The PDK used here is ASAP7 with modified .lib files: the timing, capacitance and power values were changed, while the .lef, .gds and wire RC files are unchanged. All results below are for the modified .lib, and differ from what the original PDK gives.

`src/rtl/rf_mp_sb.sv`:
```
// rf_mp_sb: multi-port GPR file with write-back scoreboard.
// NUM_RD combinational read ports, two write ports (port 1 is younger and wins
// on an address collision), one busy bit per register and a registered busy count.
// Optional write trace is compiled only when RF_TRACE_EN is defined.
module rf_mp_sb #(
    parameter int DATA_W = 32,
    parameter int DEPTH  = 32,
    parameter int NUM_RD = 2,
    parameter int BYPASS = 1,
    localparam int ADDR_W = $clog2(DEPTH)
) (
    input  logic                     clk,
    input  logic                     reset,
    input  logic [NUM_RD*ADDR_W-1:0] rd_addr,
    output logic [NUM_RD*DATA_W-1:0] rd_data,
    output logic [NUM_RD-1:0]        rd_busy,
    input  logic                     wr0_en,
    input  logic [ADDR_W-1:0]        wr0_addr,
    input  logic [DATA_W-1:0]        wr0_data,
    input  logic [31:0]              wr0_pc,
    input  logic                     wr1_en,
    input  logic [ADDR_W-1:0]        wr1_addr,
    input  logic [DATA_W-1:0]        wr1_data,
    input  logic [31:0]              wr1_pc,
    input  logic                     sb_set_en,
    input  logic [ADDR_W-1:0]        sb_set_addr,
    output logic [ADDR_W:0]          busy_cnt
);

    localparam int CNT_W = ADDR_W + 1;

    logic [DATA_W-1:0] regs_q [DEPTH];
    logic [DATA_W-1:0] regs_d [DEPTH];
    logic [DEPTH-1:0]  busy_q;
    logic [DEPTH-1:0]  busy_d;
    logic [CNT_W-1:0]  cnt_q;
    logic [CNT_W-1:0]  cnt_d;

    // Next-state of the register array: port 1 applied last so it overrides port 0
    always_comb begin
        for (int unsigned r = 0; r < DEPTH; r++) begin
            regs_d[r] = regs_q[r];
        end
        if (wr0_en && wr0_addr != '0) begin
            regs_d[wr0_addr] = wr0_data;
        end
        if (wr1_en && wr1_addr != '0) begin
            regs_d[wr1_addr] = wr1_data;
        end
    end

    // Scoreboard next-state (set beats clear) and its population count
    always_comb begin
        logic set_hit;
        logic clr_hit;
        set_hit = 1'b0;
        clr_hit = 1'b0;
        busy_d  = busy_q;
        cnt_d   = '0;
        for (int unsigned r = 1; r < DEPTH; r++) begin
            set_hit = sb_set_en && (sb_set_addr == ADDR_W'(r));
            clr_hit = (wr0_en && (wr0_addr == ADDR_W'(r))) ||
                      (wr1_en && (wr1_addr == ADDR_W'(r)));
            if (set_hit) begin
                busy_d[r] = 1'b1;
            end else if (clr_hit) begin
                busy_d[r] = 1'b0;
            end
        end
        busy_d[0] = 1'b0;
        // The count tracks the next busy vector, which equals +1/-1 per real transition
        for (int unsigned r = 0; r < DEPTH; r++) begin
            cnt_d = cnt_d + CNT_W'(busy_d[r]);
        end
    end

    // State registers with asynchronous active-low clear
    always_ff @(posedge clk or negedge reset) begin
        if (!reset) begin
            for (int unsigned r = 0; r < DEPTH; r++) begin
                regs_q[r] <= '0;
            end
            busy_q <= '0;
            cnt_q  <= '0;
        end else begin
            for (int unsigned r = 0; r < DEPTH; r++) begin
                regs_q[r] <= regs_d[r];
            end
            busy_q <= busy_d;
            cnt_q  <= cnt_d;
        end
    end

    assign busy_cnt = cnt_q;

    // Combinational read ports with optional same-cycle forwarding
    always_comb begin
        logic [ADDR_W-1:0] a;
        logic [DATA_W-1:0] d;
        logic              b;
        logic              hit0;
        logic              hit1;
        logic              set_hit;
        a       = '0;
        d       = '0;
        b       = 1'b0;
        hit0    = 1'b0;
        hit1    = 1'b0;
        set_hit = 1'b0;
        rd_data = '0;
        rd_busy = '0;
        for (int unsigned k = 0; k < NUM_RD; k++) begin
            a       = rd_addr[k*ADDR_W +: ADDR_W];
            d       = regs_q[a];
            b       = busy_q[a];
            hit0    = wr0_en && (wr0_addr == a);
            hit1    = wr1_en && (wr1_addr == a);
            set_hit = sb_set_en && (sb_set_addr == a);
            if (BYPASS != 0) begin
                if (hit1) begin
                    d = wr1_data;
                end else if (hit0) begin
                    d = wr0_data;
                end
                if ((hit0 || hit1) && !set_hit) begin
                    b = 1'b0;
                end
            end
            // Outputs are forced quiet while reset is held, even if bypass data is present
            if (!reset || a == '0) begin
                d = '0;
                b = 1'b0;
            end
            rd_data[k*DATA_W +: DATA_W] = d;
            rd_busy[k]                  = b;
        end
    end

`ifdef RF_TRACE_EN
    // Write trace, port 0 first; writes to register 0 show zero data
    always_ff @(posedge clk) begin
        if (reset) begin
            if (wr0_en) begin
                $display("%d@%h: $%d <= %h", $time, wr0_pc, wr0_addr,
                         (wr0_addr == '0) ? {DATA_W{1'b0}} : wr0_data);
            end
            if (wr1_en) begin
                $display("%d@%h: $%d <= %h", $time, wr1_pc, wr1_addr,
                         (wr1_addr == '0) ? {DATA_W{1'b0}} : wr1_data);
            end
        end
    end
`else
    logic unused_pc;
    assign unused_pc = ^{wr0_pc, wr1_pc};
`endif

endmodule

```
`config.mk`:
```
export PLATFORM = asap7
export DESIGN_NAME = rf_mp_sb
export DESIGN_NICKNAME = d
export VERILOG_FILES = /design/src/rtl/rf_mp_sb.sv
export SDC_FILE = /design/constraint.sdc
export NUM_CORES = 2
export LEC_CHECK = 0
export ABC_AREA = 1
export BUFFER_PORTS_ARGS = -buffer_cell BUFx2_ASAP7_75t_R
export CAP_MARGIN = 0
export CORE_AREA = 2 2 68.5 68.7
export CORNER = WC
export CTS_CLUSTER_DIAMETER = 10
export DETAILED_ROUTE_END_ITERATION = 16
export DIE_AREA = 0 0 70.5 70.7
export PLACE_DENSITY_LB_ADDON = 0.1
export RECOVER_POWER = 25
export SLEW_MARGIN = 15
export SYNTH_ARGS = -nofsm -noshare
export SYNTH_HDL_FRONTEND = slang
export SYNTH_SLANG_ARGS = --single-unit
export WC_NLDM_LIB_FILES = /design/modified/asap7sc7p5t_AO_RVT_SS_nldm_211120.lib /design/modified/asap7sc7p5t_INVBUF_RVT_SS_nldm_220122.lib /design/modified/asap7sc7p5t_OA_RVT_SS_nldm_211120.lib /design/modified/asap7sc7p5t_SIMPLE_RVT_SS_nldm_211120.lib /design/modified/asap7sc7p5t_SEQ_RVT_SS_nldm_220123.lib
```
`constraint.sdc`:
```
# times in ps, capacitances in fF
create_clock -name clk -period 3490 [get_ports clk]
set_input_delay 349 -clock clk [delete_from_list [all_inputs] [get_ports clk]]
set_output_delay 349 -clock clk [all_outputs]
set_load 0.5 [all_outputs]
```
`asap7_excerpts/config.mk`:
```
# From asap7/config.mk (excerpt)
# The design's config.mk overrides what is set with ?=.
export DONT_USE_CELLS          = *x1p*_ASAP7* *xp*_ASAP7*
export DONT_USE_CELLS          += SDF* ICG*
export IO_PLACER_H             ?= M4
export IO_PLACER_V             ?= M5
export PLACE_DENSITY ?= 0.60
export MIN_ROUTING_LAYER       ?= M2
export MIN_CLK_ROUTING_LAYER   ?= M4
export MAX_ROUTING_LAYER       ?= M7
```
`asap7_excerpts/tech.lef`:
```
# From asap7/lef/asap7_tech_1x_201209.lef (excerpt)
LAYER M1
  TYPE ROUTING ;
  DIRECTION VERTICAL ;
  PITCH 0.036 ;
  WIDTH 0.018 ;
END M1
LAYER M2
  TYPE ROUTING ;
  DIRECTION HORIZONTAL ;
  WIDTH 0.018 ;
  PITCH 0.045 0.036 ;
END M2
LAYER M3
  TYPE ROUTING ;
  DIRECTION VERTICAL ;
  PITCH 0.036 ;
  WIDTH 0.018 ;
END M3
LAYER M4
  TYPE ROUTING ;
  DIRECTION HORIZONTAL ;
  PITCH 0.048 ;
  WIDTH 0.024 ;
END M4
LAYER M5
  TYPE ROUTING ;
  DIRECTION VERTICAL ;
  PITCH 0.048 ;
  WIDTH 0.024 ;
END M5
LAYER M6
  TYPE ROUTING ;
  DIRECTION HORIZONTAL ;
  PITCH 0.064 ;
  WIDTH 0.032 ;
END M6
LAYER M7
  TYPE ROUTING ;
  DIRECTION VERTICAL ;
  PITCH 0.064 ;
  WIDTH 0.032 ;
  TYPE ROUTING ;
  DIRECTION VERTICAL ;
END M7
# From asap7/lef/asap7sc7p5t_28_R_1x_220121a.lef (excerpt)
SITE asap7sc7p5t
  CLASS CORE ;
  SIZE 0.054 BY 0.270 ;
END asap7sc7p5t
```
`asap7_excerpts/setRC.tcl`:
```
# From asap7/setRC.tcl (excerpt)
# Resistance in kohm and capacitance in fF, per um of wire. Final timing uses extracted values instead.
set_layer_rc -layer M2 -resistance 4.62311E-02 -capacitance 1.84542E-01
set_layer_rc -layer M3 -resistance 3.63251E-02 -capacitance 1.53955E-01
set_layer_rc -layer M4 -resistance 2.03083E-02 -capacitance 1.89434E-01
set_layer_rc -layer M5 -resistance 1.93005E-02 -capacitance 1.71593E-01
set_layer_rc -layer M6 -resistance 1.18619E-02 -capacitance 1.76146E-01
set_layer_rc -layer M7 -resistance 1.25311E-02 -capacitance 1.47030E-01
set_wire_rc -signal -resistance 3.23151E-02 -capacitance 1.73323E-01
set_wire_rc -clock -resistance 5.13971E-02 -capacitance 1.44549E-01
```
`asap7_excerpts/modified/cells.lib`:
```
/* Modified .lib (not the original ASAP7 values) */
/* An excerpt, not the whole library; the values are the modified ones that the flow read. It holds,
   for a selection of cell families, the type with the most total area after synthesis. Some cells
   of the worst setup path after layout are included. Delay tables are given for some arcs of that
   path, cut to the rows and columns near its slews and loads. Where several tables fit an arc's
   edges, the slowest sets its delay; tables that set no delay on this path are left out. The other
   tables are samples, cut to their first index points. All files have the units and conditions of
   the first. Everything else is left out. */
/* /design/modified/asap7sc7p5t_AO_RVT_SS_nldm_211120.lib (modified) */
library (asap7sc7p5t_AO_RVT_SS_nldm_211120) {
  delay_model : table_lookup;
  capacitive_load_unit (1,ff);
  leakage_power_unit : "1pW";
  time_unit : "1ps";
  voltage_unit : "1V";
  nom_voltage : 0.63;
  lu_table_template (delay_template_7x7_x1) {
    variable_1 : input_net_transition;
    variable_2 : total_output_net_capacitance;
  }
  power_lut_template (power_template_7x7_x1) {
    variable_1 : input_transition_time;
    variable_2 : total_output_net_capacitance;
  }
  cell (AO32x1_ASAP7_75t_R) {
    area : 0.11664;
    pin (Y) {
      direction : output;
      function : "(A1 * A2 * A3) + (B1 * B2)";
      timing () {
        related_pin : "B2";
        timing_sense : positive_unate;
        timing_type : combinational;
        when : "(A1 * A2 * !A3 * B1)";
        cell_fall (delay_template_7x7_x1) {
          index_1 ("40, 80");
          index_2 ("0.72, 1.44, 2.88, 5.76");
          values ( \
            "64.3452, 70.6843, 81.2189, 99.6007", \
            "78.1015, 84.6532, 95.162, 113.494" \
          );
        }
      }
    }
    pin (A1) {
      direction : input;
      capacitance : 0.443629;
    }
    pin (A2) {
      direction : input;
      capacitance : 0.363711;
    }
    pin (A3) {
      direction : input;
      capacitance : 0.409596;
    }
    pin (B1) {
      direction : input;
      capacitance : 0.394622;
    }
    pin (B2) {
      direction : input;
      capacitance : 0.354439;
    }
  }
  cell (AOI21x1_ASAP7_75t_R) {
    area : 0.11664;
    leakage_power () {
      value : 1664.07;
    }
    pin (Y) {
      direction : output;
      function : "(!A1 * !B) + (!A2 * !B)";
      internal_power () {
        related_pin : "B";
        when : "(!A1 * !A2)";
        rise_power (power_template_7x7_x1) {
          index_1 ("5, 10");
          index_2 ("0.36, 0.72");
          values ( \
            "0.210685, 0.213264", \
            "0.207054, 0.208422" \
          );
        }
      }
    }
    pin (A1) {
      direction : input;
      capacitance : 0.977977;
    }
    pin (A2) {
      direction : input;
      capacitance : 0.841084;
    }
    pin (B) {
      direction : input;
      capacitance : 1.01303;
    }
  }
}
/* /design/modified/asap7sc7p5t_INVBUF_RVT_SS_nldm_220122.lib (modified) */
library (asap7sc7p5t_INVBUF_RVT_SS_nldm_211120) {
  lu_table_template (delay_template_7x7_x1) {
    variable_1 : input_net_transition;
    variable_2 : total_output_net_capacitance;
  }
  cell (BUFx2_ASAP7_75t_R) {
    area : 0.0729;
    leakage_power () {
      value : 1584.16;
    }
    pin (Y) {
      direction : output;
      function : "A";
      timing () {
        related_pin : "A";
        timing_sense : positive_unate;
        timing_type : combinational;
        cell_rise (delay_template_7x7_x1) {
          index_1 ("5, 10, 20");
          index_2 ("2.88, 5.76");
          values ( \
            "49.0129, 64.9529", \
            "52.1822, 67.9582", \
            "58.0312, 73.9858" \
          );
        }
      }
    }
    pin (A) {
      direction : input;
      capacitance : 0.39507;
    }
  }
  cell (INVx1_ASAP7_75t_R) {
    area : 0.04374;
    leakage_power () {
      value : 876.876;
    }
    pin (Y) {
      direction : output;
      function : "!A";
      timing () {
        related_pin : "A";
        timing_sense : negative_unate;
        timing_type : combinational;
        cell_rise (delay_template_7x7_x1) {
          index_1 ("40, 80, 160");
          index_2 ("0.72, 1.44, 2.88, 5.76");
          values ( \
            "28.6381, 38.0932, 52.4062, 78.5925", \
            "37.9565, 51.1221, 70.8921, 100.165", \
            "49.7145, 67.9626, 95.5867, 136.634" \
          );
        }
      }
    }
    pin (A) {
      direction : input;
      capacitance : 0.584554;
    }
  }
}
/* /design/modified/asap7sc7p5t_OA_RVT_SS_nldm_211120.lib (modified) */
library (asap7sc7p5t_OA_RVT_SS_nldm_211120) {
  lu_table_template (delay_template_7x7_x1) {
    variable_1 : input_net_transition;
    variable_2 : total_output_net_capacitance;
  }
  cell (OAI21x1_ASAP7_75t_R) {
    area : 0.11664;
    leakage_power () {
      value : 1298.26;
    }
    pin (Y) {
      direction : output;
      function : "(!A1 * !A2) + (!B)";
      timing () {
        related_pin : "A1";
        timing_sense : negative_unate;
        timing_type : combinational;
        cell_rise (delay_template_7x7_x1) {
          index_1 ("5, 10");
          index_2 ("0.72, 1.44");
          values ( \
            "27.2018, 35.6189", \
            "29.7412, 38.1184" \
          );
        }
      }
    }
    pin (A1) {
      direction : input;
      capacitance : 0.863722;
    }
    pin (A2) {
      direction : input;
      capacitance : 0.734468;
    }
    pin (B) {
      direction : input;
      capacitance : 0.98075;
    }
  }
}
/* /design/modified/asap7sc7p5t_SIMPLE_RVT_SS_nldm_211120.lib (modified) */
library (asap7sc7p5t_SIMPLE_RVT_SS_nldm_211120) {
  lu_table_template (delay_template_7x7_x1) {
    variable_1 : input_net_transition;
    variable_2 : total_output_net_capacitance;
  }
  power_lut_template (power_template_7x7_x1) {
    variable_1 : input_transition_time;
    variable_2 : total_output_net_capacitance;
  }
  cell (AND3x1_ASAP7_75t_R) {
    area : 0.08748;
    leakage_power () {
      value : 1115.77;
    }
    pin (Y) {
      direction : output;
      function : "(A * B * C)";
      timing () {
        related_pin : "A";
        timing_sense : positive_unate;
        timing_type : combinational;
        cell_rise (delay_template_7x7_x1) {
          index_1 ("5, 10, 20");
          index_2 ("0.72, 1.44");
          values ( \
            "58.2534, 68.8505", \
            "60.4523, 70.987", \
            "65.4926, 76.0583" \
          );
        }
      }
    }
    pin (A) {
      direction : input;
      capacitance : 0.482828;
    }
    pin (B) {
      direction : input;
      capacitance : 0.449797;
    }
    pin (C) {
      direction : input;
      capacitance : 0.449102;
    }
  }
  cell (FAx1_ASAP7_75t_R) {
    area : 0.20412;
    leakage_power () {
      value : 3276.44;
    }
    pin (CON) {
      direction : output;
      function : "(!A * !B) + (!A * !CI) + (!B * !CI)";
    }
    pin (SN) {
      direction : output;
      function : "(A * B * !CI) + (A * !B * CI) + (!A * B * CI) + (!A * !B * !CI)";
      timing () {
        related_pin : "CON";
        timing_sense : negative_unate;
        timing_type : combinational_rise;
        when : "(!A * !B * CI)";
        cell_rise (delay_template_7x7_x1) {
          index_1 ("40, 80, 160, 320");
          index_2 ("0.72, 1.44, 2.88");
          values ( \
            "40.1756, 51.1975, 71.1772", \
            "52.0599, 67.0961, 91.0185", \
            "67.2179, 87.7069, 120.315", \
            "86.8111, 114.141, 158.172" \
          );
        }
      }
    }
    pin (A) {
      direction : input;
      capacitance : 1.49646;
    }
    pin (B) {
      direction : input;
      capacitance : 1.6374;
    }
    pin (CI) {
      direction : input;
      capacitance : 1.24253;
    }
  }
  cell (NAND2x1_ASAP7_75t_R) {
    area : 0.08748;
    leakage_power () {
      value : 856.716;
    }
    pin (Y) {
      direction : output;
      function : "(!A) + (!B)";
      timing () {
        related_pin : "A";
        timing_sense : negative_unate;
        timing_type : combinational;
        cell_rise (delay_template_7x7_x1) {
          index_1 ("5, 10, 20");
          index_2 ("0.72, 1.44, 2.88");
          values ( \
            "19.0212, 25.0526, 36.8612", \
            "21.1105, 27.1937, 39.0513", \
            "25.606, 31.6522, 43.5102" \
          );
        }
      }
      internal_power () {
        related_pin : "B";
        rise_power (power_template_7x7_x1) {
          index_1 ("5, 10, 20");
          index_2 ("0.72, 1.44, 2.88");
          values ( \
            "0.167221, 0.172451, 0.176256", \
            "0.160353, 0.166902, 0.171438", \
            "0.15502, 0.158553, 0.165165" \
          );
        }
      }
    }
    pin (A) {
      direction : input;
      capacitance : 0.656678;
    }
    pin (B) {
      direction : input;
      capacitance : 0.656355;
    }
  }
  cell (NOR2x1_ASAP7_75t_R) {
    area : 0.08748;
    leakage_power () {
      value : 1311.95;
    }
    pin (Y) {
      direction : output;
      function : "(!A * !B)";
      timing () {
        related_pin : "B";
        timing_sense : negative_unate;
        timing_type : combinational;
        cell_rise (delay_template_7x7_x1) {
          index_1 ("20, 40, 80, 160");
          index_2 ("0.72, 1.44, 2.88, 5.76, 11.52");
          values ( \
            "19.6514, 25.284, 36.4391, 58.302, 101.733", \
            "24.3869, 31.9657, 43.9828, 65.826, 109.393", \
            "30.2454, 40.2132, 56.4798, 81.3053, 124.781", \
            "36.7686, 50.3662, 72.0437, 104.997, 155.751" \
          );
        }
      }
    }
    pin (A) {
      direction : input;
      capacitance : 0.667546;
    }
    pin (B) {
      direction : input;
      capacitance : 0.678514;
    }
  }
  cell (OR3x1_ASAP7_75t_R) {
    area : 0.08748;
    leakage_power () {
      value : 1466.12;
    }
    pin (Y) {
      direction : output;
      function : "(A) + (B) + (C)";
      timing () {
        related_pin : "B";
        timing_sense : positive_unate;
        timing_type : combinational;
        cell_fall (delay_template_7x7_x1) {
          index_1 ("80, 160");
          index_2 ("1.44, 2.88, 5.76");
          values ( \
            "81.5635, 93.5758, 113.768", \
            "95.8658, 108.287, 129.08" \
          );
        }
      }
    }
    pin (A) {
      direction : input;
      capacitance : 0.466802;
    }
    pin (B) {
      direction : input;
      capacitance : 0.434268;
    }
    pin (C) {
      direction : input;
      capacitance : 0.43471;
    }
  }
  cell (TIEHIx1_ASAP7_75t_R) {
    area : 0.04374;
    leakage_power () {
      value : 0.778679;
    }
    pin (H) {
      direction : output;
      function : "1";
    }
  }
  cell (XOR2x2_ASAP7_75t_R) {
    area : 0.16038;
    leakage_power () {
      value : 3324.45;
    }
    pin (Y) {
      direction : output;
      function : "(A * !B) + (!A * B)";
      timing () {
        related_pin : "A";
        timing_sense : positive_unate;
        timing_type : combinational;
        when : "!B";
        cell_rise (delay_template_7x7_x1) {
          index_1 ("5, 10, 20");
          index_2 ("1.44, 2.88");
          values ( \
            "46.3271, 54.89", \
            "48.3699, 56.9144", \
            "51.8888, 60.4331" \
          );
        }
      }
    }
    pin (A) {
      direction : input;
      capacitance : 0.89809;
    }
    pin (B) {
      direction : input;
      capacitance : 0.955225;
    }
  }
}
/* /design/modified/asap7sc7p5t_SEQ_RVT_SS_nldm_220123.lib (modified) */
library (asap7sc7p5t_SEQ_RVT_SS_nldm_220123) {
  lu_table_template (delay_template_7x7) {
    variable_1 : input_net_transition;
    variable_2 : total_output_net_capacitance;
  }
  power_lut_template (passive_power_template_7x1) {
    variable_1 : input_transition_time;
  }
  cell (DFFASRHQNx1_ASAP7_75t_R) {
    area : 0.37908;
    leakage_power () {
      value : 3764.13;
    }
    pin (QN) {
      direction : output;
      function : "IQN";
      timing () {
        related_pin : "CLK";
        timing_sense : non_unate;
        timing_type : rising_edge;
        cell_rise (delay_template_7x7) {
          index_1 ("5, 10");
          index_2 ("0.72, 1.44, 2.88");
          values ( \
            "122.92, 136.173, 158.15", \
            "125.923, 139.2, 161.17" \
          );
        }
      }
    }
    pin (CLK) {
      direction : input;
      capacitance : 0.412283;
      internal_power () {
        when : "(!D * !RESETN * !SETN * !QN)";
        rise_power (passive_power_template_7x1) {
          index_1 ("5, 10, 20");
          values ( \
            "0.286562, 0.28444, 0.281078" \
          );
        }
      }
    }
    pin (D) {
      direction : input;
      capacitance : 0.50142;
    }
    pin (RESETN) {
      direction : input;
      capacitance : 0.668824;
    }
    pin (SETN) {
      direction : input;
      capacitance : 0.975089;
    }
    ff (IQN,IQNN) {
      clear : "!SETN";
      clocked_on : "CLK";
      next_state : "!D";
      preset : "!RESETN";
    }
  }
}
```
# results with the modified .lib
# ---- Use of the excerpt's cells after synthesis
# cell_type count total_area_um2
set synth_cells_by_type {}
lappend synth_cells_by_type {DFFASRHQNx1 1028 389.694}
lappend synth_cells_by_type {NAND2x1 2336 204.353}
lappend synth_cells_by_type {AOI21x1 1643 191.640}
lappend synth_cells_by_type {NOR2x1 1001 87.567}
lappend synth_cells_by_type {BUFx2 975 71.078}
lappend synth_cells_by_type {OR3x1 464 40.591}
lappend synth_cells_by_type {INVx1 755 33.024}
lappend synth_cells_by_type {OAI21x1 109 12.714}
lappend synth_cells_by_type {FAx1 24 4.899}
lappend synth_cells_by_type {XOR2x2 22 3.528}
lappend synth_cells_by_type {AO32x1 28 3.266}
lappend synth_cells_by_type {AND3x1 11 0.962}
lappend synth_cells_by_type {TIEHIx1 1 0.044}
lappend synth_cells_by_type {{other types (29)} 2477 277.939}
lappend synth_cells_by_type {{all cells} 10874 1321.298}

# ---- Slew, load and delay along the final worst setup path
# Loads are pin plus wire capacitance. Wire resistance can move a delay away from a plain table lookup.
dict set report layout_path_start {
  path_kind {input port to flip-flop}
  input_arrival_ps 349.0
}
# cell_type arc edge_in_out input_wire_delay_ps input_slew_ps load_fF arc_delay_ps
set layout_arcs {}
lappend layout_arcs {BUFx2 {A -> Y} {rise -> rise} 0.0 0.1 5.72 60.2}
lappend layout_arcs {INVx1 {A -> Y} {rise -> fall} 3.8 80.4 6.32 90.9}
lappend layout_arcs {OR3x1 {B -> Y} {fall -> fall} 0.5 111.2 5.24 115.4}
lappend layout_arcs {NOR2x1 {B -> Y} {fall -> rise} 1.1 87.2 9.78 112.3}
lappend layout_arcs {NOR2x1 {B -> Y} {rise -> fall} 0.8 188.4 14.35 169.0}
lappend layout_arcs {BUFx6f {A -> Y} {fall -> fall} 1.7 220.3 15.21 129.8}
lappend layout_arcs {AO32x1 {B2 -> Y} {fall -> fall} 1.4 69.9 2.46 88.5}
lappend layout_arcs {FAx1 {A -> CON} {fall -> rise} 0.2 46.5 2.76 96.5}
lappend layout_arcs {FAx1 {CON -> SN} {rise -> fall} 0.0 157.6 0.62 58.2}
lappend layout_arcs {INVx1 {A -> Y} {fall -> rise} 0.0 72.3 1.71 52.1}
lappend layout_arcs {FAx1 {B -> CON} {rise -> fall} 0.1 62.9 2.50 83.3}
lappend layout_arcs {FAx1 {CON -> SN} {fall -> rise} 0.0 124.8 0.90 65.0}
lappend layout_arcs {{(+8 left out)} - - - - - -}
lappend layout_arcs {FAx1 {CON -> SN} {rise -> fall} 0.0 96.6 0.70 48.9}
lappend layout_arcs {INVx1 {A -> Y} {fall -> rise} 0.0 64.1 1.42 45.6}
lappend layout_arcs {FAx1 {CI -> CON} {rise -> fall} 0.1 53.9 0.89 53.1}
lappend layout_arcs {FAx1 {CON -> SN} {fall -> rise} 0.0 65.2 0.73 47.8}
lappend layout_arcs {INVx1 {A -> Y} {rise -> fall} 0.0 87.5 1.53 48.4}
lappend layout_arcs {FAx1 {CI -> CON} {fall -> rise} 0.1 51.8 0.71 59.4}
lappend layout_arcs {INVx1 {A -> Y} {rise -> fall} 0.0 87.4 1.41 46.8}
lappend layout_arcs {FAx1 {CI -> CON} {fall -> rise} 0.1 49.8 2.01 83.6}
lappend layout_arcs {FAx1 {CI -> CON} {rise -> fall} 0.1 130.7 2.06 99.2}
lappend layout_arcs {INVx1 {A -> Y} {fall -> rise} 0.2 137.7 0.98 52.6}
lappend layout_arcs {NOR2x1 {A -> Y} {rise -> fall} 0.1 66.5 1.02 38.0}
lappend layout_arcs {NOR2x1 {B -> Y} {fall -> rise} 0.1 35.7 0.78 23.9}
dict set report layout_path_end {
  arrival_time_ps 2579.0
  required_ps 3728.0
  slack_ps 1149.0
}

# results with the modified .lib
==> metrics.yaml <==
worstSetupPathType: "primary input to register"
netlist_area_sq_um: 1320
required_ps: 3728
layout-drive-gt1-share_pct: 9.98
synthCells: 10874
cts.sinks: 1028
hold_class: "primary input to async pin"
crit_fanout: 16
fin_area_sq_um: 1440
outcome: "finished, violations left"
routedWlPerCell_um: 4.90
grt.total_usage_pct: 13.8
cts_setup_buffers: 0
grt_pass1_wl_um: 78100
clk_latency_ps: 297
final_max_slew_viol_count: 503
violations: "max-slew violations"
viasPerCell: 9.29
critPathArrivalTime_ps: 2579
start_util_pct: 30.0
overflow: 0
ys_ff_latch: 1028
root_buffer: "BUFx16f"
yosys.cell_types.count: 42
power.density_nw_per_um2: 1120
holdWs_ps: 84.9
fin_crit_ps: 2341
coreArea_sq_um: 4410
max_stage_delay_ps: 169
cts_hold_buf: 0
cts.clk_slew.worst_paths_ps: 34
hpwl_um: 39100
tns_ps: 0
peakVddDrop_mv: 1.00
clockBufferDepth: 4
antenna_cells: 0
num_io_pins: 230
drv_cap: 0
die_h_um: 70.7
finalPower_mw: 1.61
drtIter0Drc: 2265
cts_resized: 0
yosys_most_used_dff: "DFFASRHQNx1"
yosysWarningCount: 1
placed_area_sq_um: 1370
gp_congestion: 0.636
fp-row-count: 246
tightest_slew_ps: 573
portBuffers: 164
period_share_pct: 67.1
avgSynthCellArea_sq_um: 0.122
finalClockSkew_ps: 16.7
yosysSeqAreaShare_pct: 29.5
cts_made_buffers: 119
die_area_sq_um: 4980
finalSetupViolCount: 0
first_global_vias: 92247
cts_max_level: 3
vias: 113824
max_slew_margin_pct: -79.1
async_flop_share_pct: 100
crit_path_top_delay_cell: "NOR2x1"
rsz0062_at_grt: "false"
grt_max_degree: 59
power.leakage_nw: 12400
start_kind: "primary input"
cts_tree: "done"
hold_viol_final: 0
antenna_left: 0
max_freq_mhz: 427
wirelength_um: 60000
fin_ws_ps: 1149
critPathCaptureType: "register"
dr.pass1.iters: 7
area_growth_pct: 8.74
die_x_um: 70.5
dp_worst_setup_slack_ps: 887
drc: 0
fin_nets: 11598
flip-flops by register name, indices dropped and copies added, names as in the netlist:
| register | flops |
|---|---|
| busy_q | 31 |
| busy_cnt | 5 |
| regs_q | 992 |
worst max-delay path: cells and delay by family:
kind / cells / cell delay [ps]
buf+inv: 11 / 684
fa+ha+maj: 9 / 987
simple gates: 5 / 459
compound gates: 1 / 88
power by group:
part	total, mW	internal [mW]	leakage (nW)	switching (mW)
clock network	0.552	0.412	1150	0.138
logic	0.516	0.266	8980	0.242
registers	0.541	0.468	2300	0.0705
total	1.61	1.15	12400	0.451
per-layer routing:
layer / track usage (%) / wire [um] / part of all wire [%] / vias up
M7: 0 / 3 / 0.0050 / -
M6: 0 / 5 / 0.0083 / 2
M5: 2.51 / 1700 / 2.8 / 22
M4: 5.42 / 7210 / 12 / 761
M3: 28.3 / 29100 / 49 / 8974
M2: 30.9 / 22000 / 37 / 68185
M1: - / - / - / 35880
kinds of logic (layout without fill, tap and decap cells):
logic type | after synthesis | in the layout | share of synthesized area [%]
xor+xnor | 22 | 22 | 0.267
compound gates | 3591 | 3591 | 30.2
buf+inv | 2017 | 1631 | 9.90
simple gates | 4189 | 4189 | 29.8
other cells | 2 | 1029 | 0.00662
fa+ha+maj | 25 | 25 | 0.381
flops | 1028 | 1028 | 29.5
cell usage in the layout (no fill, tap or decap), types with 11 or more instances in the layout:
cell type and n:
OAI21x1 109, BUFx16f 13, AO221x1 127, BUFx2 172
AO21x1 1128, NOR2x1 1001, NAND3x1 320, AND3x1 11
INVx3 40, NOR3x1 16, TIEHIx1 1028, AOI22x1 132
AO32x1 28, BUFx6f 448, DFFASRHQNx1 1028, AO22x1 213
BUFx24 110, FAx1 24, AOI21x1 1643, XOR2x2 22
OAI22x1 77, OR3x1 464, NOR2x2 32, INVx4 21
INVx2 93, INVx5 24, AO22x2 18, OA21x2 106
INVx1 670, NAND2x1 2336
final cells by class:
class	count	area (sq um)
well taps	740	21.6
inverters	783	36.7
repair buffers	628	80.2
fillers	21203	2970
multi-input cells	7827	801
clock buffers	137	53.2
flip-flops and latches	1028	390
clock inverters	83	9.65
tie cells	1029	45.0
per-stage QoR:
step | utilization (%) | cells
2_1_floorplan | - | 11901
4_1_cts | 32.5 | 12245
6_report | 32.6 | 12255
3_5_place_dp | 31.1 | 12025
3_3_place_gp | 31.1 | 12023
5_1_grt | 32.6 | 12255
synth_stat cells, types with 2 or more instances:
library cell  count  area [sq um]
NAND2x1        2336           204
AOI221x1          7          1.43
BUFx4            22          2.25
AO22x1          213          27.9
NOR2x2           32          4.67
BUFx6f           14          2.04
NAND2x2           4         0.583
BUFx3           203          17.8
OA21x2          106          10.8
NAND3x1         320          51.3
AO21x1         1128          98.7
AOI22x1         132          19.2
FAx1             24          4.90
AOI211x1          2         0.350
AND3x1           11         0.962
BUFx4f           12          1.40
AO22x2           18          2.62
XOR2x2           22          3.53
AO221x1         127          18.5
DFFASRHQNx1    1028           390
INVx3             5         0.365
AOI21x1        1643           192
OAI21x1         109          12.7
BUFx5             4         0.467
OAI22x1          77          11.2
NOR2x1         1001          87.6
BUFx12f           4          1.05
NOR3x2            2         0.583
AO32x1           28          3.27
BUFx2           975          71.1
OR3x1           464          40.6
NOR3x1           16          2.57
INVx1           755          33.0
INVx2            22          1.28
final timing paths:
path	to	slack (ps)	start	cells after the start
worst min register to register	regs_q[163]$_DFFE_PN0P_	139	regs_q[163]$_DFFE_PN0P_	1
min in group clk	regs_q[163]$_DFFE_PN0P_	139	regs_q[163]$_DFFE_PN0P_	1
max in group asynchronous	regs_q[372]$_DFFE_PN0P_	2145	reset	6
worst max register to register	busy_cnt[3]$_DFF_PN0_	1705	busy_q[2]$_DFF_PN0_	21
worst max-delay path	busy_cnt[3]$_DFF_PN0_	1149	wr1_en	26
worst min-delay path	regs_q[528]$_DFFE_PN0P_	85	reset	1
No activity file was read; power rests on OpenSTA's default activity.
